**src/rtl/rv32_mod_data_bus_bridge.sv**
```systemverilog
// Single-outstanding LSU-to-Wishbone data bridge with fully registered outputs.
// Defining RV32_DBUS_TIMEOUT_EN adds a bus-wait timeout of TIMEOUT_CYCLES BUS cycles.
module rv32_mod_data_bus_bridge #(
  parameter int unsigned TIMEOUT_CYCLES = 255
) (
  input  logic        clk,
  input  logic        reset,
  input  logic        data_req,
  input  logic        data_wr,
  input  logic [3:0]  data_be,
  input  logic [31:0] data_addr,
  input  logic [31:0] data_data_i,
  output logic [31:0] data_data_o,
  output logic        data_ack,
  output logic        data_err,
  output logic        wb_cyc,
  output logic        wb_stb,
  output logic        wb_we,
  output logic [3:0]  wb_sel,
  output logic [31:0] wb_adr,
  output logic [31:0] wb_dat_o,
  input  logic [31:0] wb_dat_i,
  input  logic        wb_ack,
  input  logic        wb_err
);

  typedef enum logic [1:0] {IDLE, BUS, RESP} state_t;

  state_t      state, state_nxt;
  logic        cyc_nxt, we_nxt, ack_nxt, err_nxt;
  logic [3:0]  sel_nxt;
  logic [31:0] adr_nxt, wdat_nxt, rdat_nxt;

  // Empty marker block: elaborates only for an illegal TIMEOUT_CYCLES value.
  if (TIMEOUT_CYCLES < 1 || TIMEOUT_CYCLES > 65535) begin : g_timeout_cycles_out_of_range
  end

`ifdef RV32_DBUS_TIMEOUT_EN
  localparam logic [15:0] TMO_LAST = 16'(TIMEOUT_CYCLES - 1);
  logic [15:0] tmo_cnt, tmo_cnt_nxt;
`endif

  always_comb begin
    state_nxt = state;
    cyc_nxt   = wb_cyc;
    we_nxt    = wb_we;
    sel_nxt   = wb_sel;
    adr_nxt   = wb_adr;
    wdat_nxt  = wb_dat_o;
    rdat_nxt  = data_data_o;
    ack_nxt   = 1'b0;
    err_nxt   = 1'b0;
`ifdef RV32_DBUS_TIMEOUT_EN
    tmo_cnt_nxt = tmo_cnt;
`endif
    case (state)
      IDLE: begin
        if (data_req) begin
          if (data_be != '0) begin
            state_nxt = BUS;
            cyc_nxt   = 1'b1;
            we_nxt    = data_wr;
            sel_nxt   = data_be;
            adr_nxt   = data_addr;
            wdat_nxt  = data_data_i;
`ifdef RV32_DBUS_TIMEOUT_EN
            tmo_cnt_nxt = '0;
`endif
          end else begin
            state_nxt = RESP;
            err_nxt   = 1'b1;
          end
        end
      end
      BUS: begin
        // wb_err is tested first so it wins over a simultaneous wb_ack
        if (wb_err) begin
          state_nxt = RESP;
          cyc_nxt   = 1'b0;
          err_nxt   = 1'b1;
        end else if (wb_ack) begin
          state_nxt = RESP;
          cyc_nxt   = 1'b0;
          ack_nxt   = 1'b1;
          if (!wb_we) rdat_nxt = wb_dat_i;
        end
`ifdef RV32_DBUS_TIMEOUT_EN
        else if (tmo_cnt == TMO_LAST) begin
          state_nxt = RESP;
          cyc_nxt   = 1'b0;
          err_nxt   = 1'b1;
        end else begin
          tmo_cnt_nxt = tmo_cnt + 16'd1;
        end
`endif
      end
      RESP:    state_nxt = IDLE;
      default: state_nxt = IDLE;
    endcase
  end

  always_ff @(posedge clk or posedge reset) begin
    if (reset) begin
      state       <= IDLE;
      wb_cyc      <= 1'b0;
      wb_stb      <= 1'b0;
      wb_we       <= 1'b0;
      wb_sel      <= '0;
      wb_adr      <= '0;
      wb_dat_o    <= '0;
      data_data_o <= '0;
      data_ack    <= 1'b0;
      data_err    <= 1'b0;
    end else begin
      state       <= state_nxt;
      wb_cyc      <= cyc_nxt;
      wb_stb      <= cyc_nxt;
      wb_we       <= we_nxt;
      wb_sel      <= sel_nxt;
      wb_adr      <= adr_nxt;
      wb_dat_o    <= wdat_nxt;
      data_data_o <= rdat_nxt;
      data_ack    <= ack_nxt;
      data_err    <= err_nxt;
    end
  end

`ifdef RV32_DBUS_TIMEOUT_EN
  always_ff @(posedge clk or posedge reset) begin
    if (reset) tmo_cnt <= '0;
    else       tmo_cnt <= tmo_cnt_nxt;
  end
`endif

endmodule

```
**config.mk**
```make
export PLATFORM = asap7
export DESIGN_NAME = rv32_mod_data_bus_bridge
export DESIGN_NICKNAME = d
export VERILOG_FILES = /design/src/rtl/rv32_mod_data_bus_bridge.sv
export SDC_FILE = /design/constraint.sdc
export NUM_CORES = 1
export LEC_CHECK = 0
export BUFFER_PORTS_ARGS = -buffer_cell BUFx3_ASAP7_75t_R
export CORE_ASPECT_RATIO = 0.9
export CORE_MARGIN = 1
export CORE_UTILIZATION = 43
export CORNER = WC
export CTS_BUF_LIST = BUFx4_ASAP7_75t_R BUFx8_ASAP7_75t_R
export CTS_CLUSTER_SIZE = 16
export DETAILED_ROUTE_END_ITERATION = 16
export GPL_ROUTABILITY_DRIVEN = 0
export PLACE_DENSITY_LB_ADDON = 0.05
export SYNTH_ARGS = -nofsm -noshare
export SYNTH_HDL_FRONTEND = slang
export SYNTH_SLANG_ARGS = --single-unit
export TNS_END_PERCENT = 50
```
**constraint.sdc**
```tcl
# times in ps, capacitances in fF
create_clock -name clk -period 550 [get_ports clk]
set_input_delay 110 -clock clk [delete_from_list [all_inputs] [get_ports clk]]
set_output_delay 110 -clock clk [all_outputs]
set_load 3 [all_outputs]
```
==> results_dict.tcl, run 1 <==
set metrics [dict create \
    ys_seq_elements 106 \
    postCtsHoldBufs 0 \
    ioPinCount 211 \
    synthAdderAreaFrac_pct 0 \
    cts_buffers 9 \
    vias 5165 \
    dpl.hpwl_mm 1.16 \
    num_antenna_cells 0 \
    synth_area_sq_um 69.1 \
    place_area_sq_um 91.8 \
    holdPathStages 2 \
    timing.reg2reg.setup_slack_ps 110 \
    min_period_ps 440 \
    worstHoldEndpoint "data_ack" \
    fin_nets 870 \
    syn_to_final_growth_pct 35.3 \
    hold_path_startpoint "wb_ack" \
    power_uw 828 \
    rsz0062_at_grt "false" \
    end_kind "flip-flop" \
    htreeDepth 3 \
    fillerInstances 897 \
    finalClockSkew_ps 7.14 \
    grt_pass1_wl_mm 2.42 \
    path_clk_slew_ps 44 \
    crit_required_ps 621 \
    post_cts_resized 0 \
    rr_worst_depth 4 \
    fp-row-count 44 \
    syn_avg_cell_area_sq_um 0.149 \
    critical_path.cell_chain "AND3x1, BUFx3, AO21x1, OA21x2" \
    start_util_pct 43.8 \
    whs_ps 29.6 \
    tightest_slew_ps 193 \
    drv_cap 0 \
    root_buffer "BUFx4" \
    cp_slowest_cell "DFFASRHQNx1" \
    postCtsSetupRepairBufs 0 \
    fin_tns_setup_ps 0 \
    hold_path_class "in -> reg" \
    seq_area_frac_synth_pct 58.2 \
    grt_pass1_vias 5040 \
    max_slew_margin_pct 39.7 \
    core-area_sq_um 158 \
    arrival_ps 510 \
    drt-initial-drc-count 175 \
    dr_wl_m3_um 674 \
    fp.dieH_um 14.0 \
    synth_area_leaders "DFFASRHQNx1 58%, OA21x2 15%, AO21x1 8.9%, INVx1 6.8%, NAND2x1 4.1%" \
    synth_cell_types 21 \
    synth_xor_area_share_pct 0 \
    gr-total-overflow 0 \
    max_stage_delay_ps 111 \
    yosysWarnings 1 \
    synth_compound_area_share_pct 24.3 \
    vias_per_cell 6.03 \
    crit_buf_inv 1 \
    m4WireLength_um 200 \
    cp-start-kind "flip-flop" \
    drv_slew 0 \
    synth-simple-area-share_pct 5.22 \
    first_pass_iters 4 \
    clock-sinks 106 \
    yosysTopAreaCellShare_pct 58.2 \
    clockBufferDepth 2 \
    grt_max_degree 72 \
    final_cell_mix "213 x BUFx3, 107 x INVx1, 106 x DFFASRHQNx1, 106 x TIEHIx1, 102 x OA21x2" \
    m2_length_um 555 \
    synth_comb_area_leader "compound AO/OA/AOI/OAI gates" \
    fp.dieW_um 15.4 \
    setup_viol 0 \
    reg2reg_to "wb_adr[15]" \
    status "complete, no violations" \
    dieArea_sq_um 215 \
    critPathTopFamily "flip-flops" \
    drc 0 \
    yosys.area.top_type "DFFASRHQNx1" \
    ir_worst_vdd_uv 1850 \
    power.leakage_nw 900 \
    final_common_cell "BUFx3" \
    period_share_pct 80.0 \
    cts_tree "done" \
    grt_usage_pct 8.90 \
    critPathMaxFanout 34 \
    clkLatencyLatePin_ps 97 \
    hold_violations 0 \
    p_per_area_mw_per_mm2 8860 \
    criticalPathCategory "reg -> reg" \
    final_area_sq_um 93.4 \
    place.port_buffers 210 \
    ant_nets 0 \
    rr_startpoint "state[0]" \
    wl_mm 1.56 \
    wire_per_inst_um 1.82 \
    max_freq_ghz 2.27 \
    netlist_instances 462 \
    drive_above_1_share_pct 44.3 \
]
registers in the layout, summed over array words and instances (netlist names):
signal	cells
wb_sel	4
wb_stb	1
data_ack	1
data_err	1
state	2
wb_adr	32
wb_we	1
wb_dat_o	32
data_data_o	32
worst register-to-register path: stages (launching register included):
cell         delay (ps)
DFFASRHQNx1         111
AND3x1              109
BUFx3               103
AO21x1               60
OA21x2               32
where the power goes:
group	leakage, nW	internal, mW	switching [mW]
Clock	26.0	0.0352	0.0565
Combinational	590	0.217	0.199
Sequential	284	0.287	0.0320
metal layers:
metal | GRT usage (%) | vias up | share of wire (%)
M7 | 0 | - | 0
M2 | 19.4 | 2729 | 36
M1 | - | 1928 | -
M4 | 4.20 | 135 | 13
M3 | 15.7 | 373 | 43
M5 | 5.04 | 0 | 8.5
M6 | 0 | 0 | 0
worst max-delay path by stage:
stage / startpoint / to / slack (ps) / cells after the start
global route: state[0] / wb_adr[24] / 100 / 4
floorplan: data_be[2] / wb_adr[31] / 197 / 5
CTS: state[0] / wb_adr[15] / 115 / 4
global placement: data_req / wb_adr[15] / 103 / 5
detailed placement: data_req / wb_adr[25] / 100 / 5
finish: state[0] / wb_adr[15] / 110 / 4
through the flow:
step                      cells  utilization [%]  worst slack [ps]
final                       857             59.2               110
after global routing        857             59.2               100
after CTS                   857             59.2               115
after detailed placement    841             58.2               100
after global placement      841             58.2               103
after floorplan             567                -               197
synthesized netlist by cell type:
cell,number
OAI21x1,1
OR5x1,1
AND3x1,2
BUFx3,2
BUFx6f,9
NAND2x1,32
NAND2x2,1
DFFASRHQNx1,106
NOR2x1,1
BUFx2,16
AND2x2,1
OA21x2,102
TIEHIx1,1
INVx1,108
OR4x1,1
AO32x1,1
INVx2,1
AO21x1,70
BUFx4f,2
OR2x2,1
BUFx12f,3
cell families (layout without fill, tap and decap cells):
group	after synthesis	after routing
compound gates	174	174
flops	106	106
buf+inv	141	343
other cells	1	106
simple gates	40	40
area by class of cell:
cell class,instances,area (sq um),share of cell area [%]
inverter,109,4.83,5.16
clock inverter,5,0.335,0.359
timing repair buffer,218,19.3,20.6
multi-input combinational,214,20.4,21.8
clock buffer,11,1.27,1.36
tie,106,4.64,4.96
sequential,106,40.2,43.0
tap,88,2.57,2.75
Power figures use the tool's default switching activity.
==> inputs of run 2 (changes only) <==
clock period = 430 ps   (was 550 ps; I/O delays follow)
==> run 2 against run 1 <==
Sequential cell count unchanged. Routed wire length down 0.32%. Clock power up 26%. Critical endpoint is now wb_dat_o[8]. Critical path type unchanged. Total power up 28%.
==> results_dict.tcl, run 2 (synthesis gave the netlist of run 1 again) <==
set metrics [dict create \
    final_cell_mix "211 x BUFx3, 107 x INVx1, 106 x DFFASRHQNx1, 106 x TIEHIx1, 102 x OA21x2" \
    reg2reg_to "wb_dat_o[8]" \
    vias 5128 \
    period_share_pct 89.4 \
    first_pass_iters 3 \
    rsz0062_at_grt "false" \
    criticalPathCategory "reg -> reg" \
    setup_viol 0 \
    dpl.hpwl_mm 1.17 \
    vias_per_cell 5.96 \
    drc 0 \
    htreeDepth 3 \
    hold_path_startpoint "wb_ack" \
    status "complete, no violations" \
    p_per_area_mw_per_mm2 11300 \
    cp-start-kind "flip-flop" \
    pwr-share-seq_pct 38.7 \
    postCtsSetupRepairBufs 0 \
    crit_required_ps 500 \
    root_buffer "BUFx4" \
    final_common_cell "BUFx3" \
    final_area_sq_um 94.0 \
    min_period_ps 384 \
    arrival_ps 454 \
    ant_nets 0 \
    holdPathStages 2 \
    gr-total-overflow 0 \
    power.leakage_nw 911 \
    worstHoldEndpoint "data_ack" \
    wire_per_inst_um 1.81 \
    timing.reg2reg.setup_slack_ps 46 \
    core-area_sq_um 158 \
    place_area_sq_um 92.4 \
    place.port_buffers 210 \
    fin_util_pct 59.5 \
    grt_max_degree 72 \
    clock-sinks 106 \
    fin_nets 874 \
    rr_worst_depth 4 \
    dieArea_sq_um 215 \
    drive_above_1_share_pct 44.6 \
    fp-row-count 44 \
    syn_to_final_growth_pct 36.1 \
    cts_tree "done" \
    postCtsHoldBufs 0 \
    ir_worst_vdd_uv 2960 \
    ioPinCount 211 \
    rr_startpoint "state[0]" \
    critPathMaxFanout 52 \
    clockBufferDepth 2 \
    comb_power_share_pct 50.3 \
    grt_pass1_wl_mm 2.42 \
    end_kind "flip-flop" \
    p_int_uw 694 \
    fin_tns_setup_ps 0 \
    reg_top3 "data_data_o (32), wb_adr (32), wb_dat_o (32)" \
    p_sw_uw 363 \
    grt_pass1_vias 5001 \
    wl_mm 1.56 \
    max_slew_margin_pct 45.0 \
    fp.dieH_um 14.0 \
    finalClockSkew_ps 5.90 \
    tightest_slew_ps 176 \
    drt-initial-drc-count 86 \
    hold_path_class "in -> reg" \
    drv_cap 0 \
    cts_buffers 9 \
    max_freq_ghz 2.60 \
    p_sw_share_pct 34.3 \
    num_antenna_cells 0 \
    clkPwrFrac_pct 11.0 \
    fp.dieW_um 15.4 \
    clkLatencyLatePin_ps 95 \
    drv_slew 0 \
    post_cts_resized 0 \
    hold_violations 0 \
    grt_usage_pct 8.95 \
    start_util_pct 43.8 \
    path_clk_slew_ps 41 \
]
## run 2: changes by cell type in the layout (fill, tap and decap cells not counted)
cell    delta
BUFx4      +3
BUFx5      +5
BUFx6f     +1
INVx2      -3
BUFx8      -1
BUFx3      -2
## run 2: area by class of cell
class	count	area [sq um]
inverter	109	4.83
multi-input combinational	214	20.4
sequential	106	40.2
tie	106	4.64
fill	915	63.9
clock buffer	13	1.40
timing repair buffer	222	19.8
tap	88	2.57
clock inverter	2	0.160
## run 2: how the worst max path moves through the flow
stage	from	endpoint	depth (start not counted)
3_3_place_gp	data_be[2]	wb_dat_o[26]	5
5_1_grt	state[0]	wb_adr[27]	4
2_1_floorplan	state[0]	data_data_o[10]	5
6_report	state[0]	wb_dat_o[8]	4
4_1_cts	state[0]	wb_dat_o[29]	4
3_5_place_dp	data_be[2]	wb_dat_o[26]	5
## run 2: through the flow
stage               power (mW)  setup WS [ps]  hold slack, ps  instances
floorplan                0.772           99.9            79.1        567
global placement         0.950           46.9            83.0        845
detailed placement       0.953           41.9            83.2        845
CTS                       1.07           49.7            5.66        860
global route              1.10           31.1           0.455        860
finish                    1.06           45.7            9.03        860
## run 2: per-layer routing
metal  vias up  global-route usage, %  wire (um)
M7           -                      0          0
M5           0                   4.31        128
M4         132                   4.80        201
M2        2713                   19.6        559
M3         348                   15.9        669
M1        1935                      -          -
M6           0                      0          0
## run 2: power groups by stage
stage	Combinational, mW	Sequential (mW)	Clock (mW)
finish	0.533	0.409	0.116
global route	0.558	0.415	0.126
CTS	0.538	0.410	0.119
detailed placement	0.536	0.417	0
global placement	0.533	0.417	0
floorplan	0.359	0.413	0
## run 2: worst max-delay path, stage by stage, from the launching register on
cell and delay (ps):
DFFASRHQNx1 103, AND3x1 70, BUFx5 88, AO21x1 49, OA21x2 32
==> inputs of run 3 (changes only) <==
ABC_CLOCK_PERIOD_IN_PS = 430   (was default)
CORE_UTILIZATION = 34   (was 43)
==> run 3 against run 2 <==
Critical path depth up 1. Die area rose by 23%. Design area grew 0.17%. Routed wire length rose by 7.4%. Sequential cell count is the same. Via count up 0.41%. Combinational power is essentially flat. Register-to-register slack better by 2 ps. Highest routed layer unchanged. Sequential power hardly changed.
==> results_dict.tcl, run 3 (synthesis gave the netlist of run 1 again) <==
set metrics [dict create \
    status "complete, no violations" \
    first_pass_iters 2 \
    rr_startpoint "state[1]" \
    p_int_uw 686 \
    p_sw_uw 369 \
    reg2reg_to "data_data_o[25]" \
    vias_per_cell 5.89 \
    clkPwrFrac_pct 10.7 \
    drive_above_1_share_pct 44.8 \
    critPathMaxFanout 48 \
    hold_path_class "in -> reg" \
    tightest_slew_ps 193 \
    arrival_ps 452 \
    finalClockSkew_ps 7.25 \
    p_per_area_mw_per_mm2 11200 \
    p_sw_share_pct 34.9 \
    cts_tree "done" \
    drc 0 \
    path_clk_slew_ps 45 \
    timing.final.ws_setup_ps 47.9 \
    grt_pass1_vias 5027 \
    fp.dieW_um 17.0 \
    ant_nets 0 \
    preCtsSetupSlack_ps 43.8 \
    dieArea_sq_um 264 \
    reg_top3 "data_data_o (32), wb_adr (32), wb_dat_o (32)" \
    clock-sinks 106 \
    final_common_cell "BUFx3" \
    syn_to_final_growth_pct 36.3 \
    power.leakage_nw 905 \
    crit_required_ps 500 \
    fillerInstances 1068 \
    fin_tns_setup_ps 0 \
    rr_worst_depth 5 \
    postCtsHoldBufs 0 \
    timing.reg2reg.setup_slack_ps 48 \
    hold_violations 0 \
    grt_max_degree 50 \
    cp-start-kind "flip-flop" \
    wl_mm 1.67 \
    rsz0062_at_grt "false" \
    drv_slew 0 \
    root_buffer "BUFx4" \
    ioPinCount 211 \
    setup_viol 0 \
    end_kind "flip-flop" \
    fp-row-count 49 \
    period_share_pct 88.9 \
    vias 5149 \
    fp.dieH_um 15.5 \
    post_cts_resized 0 \
    dpl.hpwl_mm 1.24 \
    wire_per_inst_um 1.92 \
    criticalPathCategory "reg -> reg" \
    holdPathStages 2 \
    grt_pass1_wl_mm 2.60 \
    pwr-share-seq_pct 38.8 \
    critical_path.endpoint "data_data_o[25]" \
    gr-total-overflow 0 \
    postCtsSetupRepairBufs 0 \
    min_period_ps 382 \
    htreeDepth 3 \
    num_antenna_cells 0 \
    start_util_pct 34.9 \
    fin_nets 877 \
    drv_cap 0 \
    regArea_sq_um 40.2 \
    place.port_buffers 210 \
    clkLatencyLatePin_ps 97 \
    cts_buffers 9 \
    drt-initial-drc-count 59 \
    max_freq_ghz 2.62 \
    max_slew_margin_pct 39.7 \
    comb_power_share_pct 50.6 \
    startpoint "state[1]" \
    ir_worst_vdd_uv 3160 \
    clockBufferDepth 2 \
    core-area_sq_um 198 \
    final_cell_mix "214 x BUFx3, 107 x INVx1, 106 x DFFASRHQNx1, 106 x TIEHIx1, 102 x OA21x2" \
    whs_ps 12.2 \
    grt_usage_pct 7.81 \
    multi_input_area_sq_um 20.4 \
]
run 3: cell count changes in the layout (fill, tap and decap cells not counted):
cell    change
INVx3       +2
BUFx4       -1
BUFx3       +3
BUFx2       +6
INVx2       +1
BUFx8       -1
BUFx5       -4
BUFx6f      -2
run 3: stage by stage:
| stage | utilization (%) | cell area [sq um] | total power [mW] | cells |
|---|---|---|---|---|
| after floorplan | - | 73.7 | 0.772 | 567 |
| after global placement | 46.7 | 92.5 | 0.951 | 856 |
| after detailed placement | 46.7 | 92.5 | 0.954 | 856 |
| after CTS | 47.5 | 94.0 | 1.07 | 872 |
| after global routing | 47.6 | 94.1 | 1.10 | 874 |
| final | 47.6 | 94.1 | 1.06 | 874 |
run 3: power by group through the flow:
stage               sequential [mW]  clock (mW)  combinational (mW)
floorplan                     0.413           0               0.359
global placement              0.417           0               0.534
detailed placement            0.417           0               0.537
CTS                           0.410       0.117               0.539
global route                  0.415       0.124               0.560
finish                        0.409       0.113               0.534
run 3: area by class of cell:
class                           instances  area share, %
Clock buffer                           11           1.19
Clock inverter                          5          0.387
Inverter                              109           5.13
Multi-Input combinational cell        214           21.6
Sequential cell                       106           42.7
Tap cell                               98           3.04
Tie cell                              106           4.93
Timing Repair Buffer                  225           21.0
run 3: worst min-delay path by stage:
| stage | from | endpoint |
|---|---|---|
| final | wb_dat_i[8] | data_data_o[8] |
| after detailed placement | wb_stb | wb_stb |
| after CTS | wb_ack | data_ack |
| after global routing | data_addr[15] | wb_adr[15] |
| after floorplan | wb_stb | wb_stb |
| after global placement | wb_stb | wb_stb |
run 3: metal layers:
layer / global-route usage [%] / wire [um]
M2: 16.4 / 611
M3: 14.8 / 756
M4: 4.74 / 206
M5: 2.81 / 100
M6: 0 / 0
M7: 0 / 0
run 3: critical path, stage by stage (launching register included):
cell and delay (ps):
DFFASRHQNx1 100, INVx1 26, OR5x1 82, BUFx6f 62
NAND2x1 32, OA21x2 36
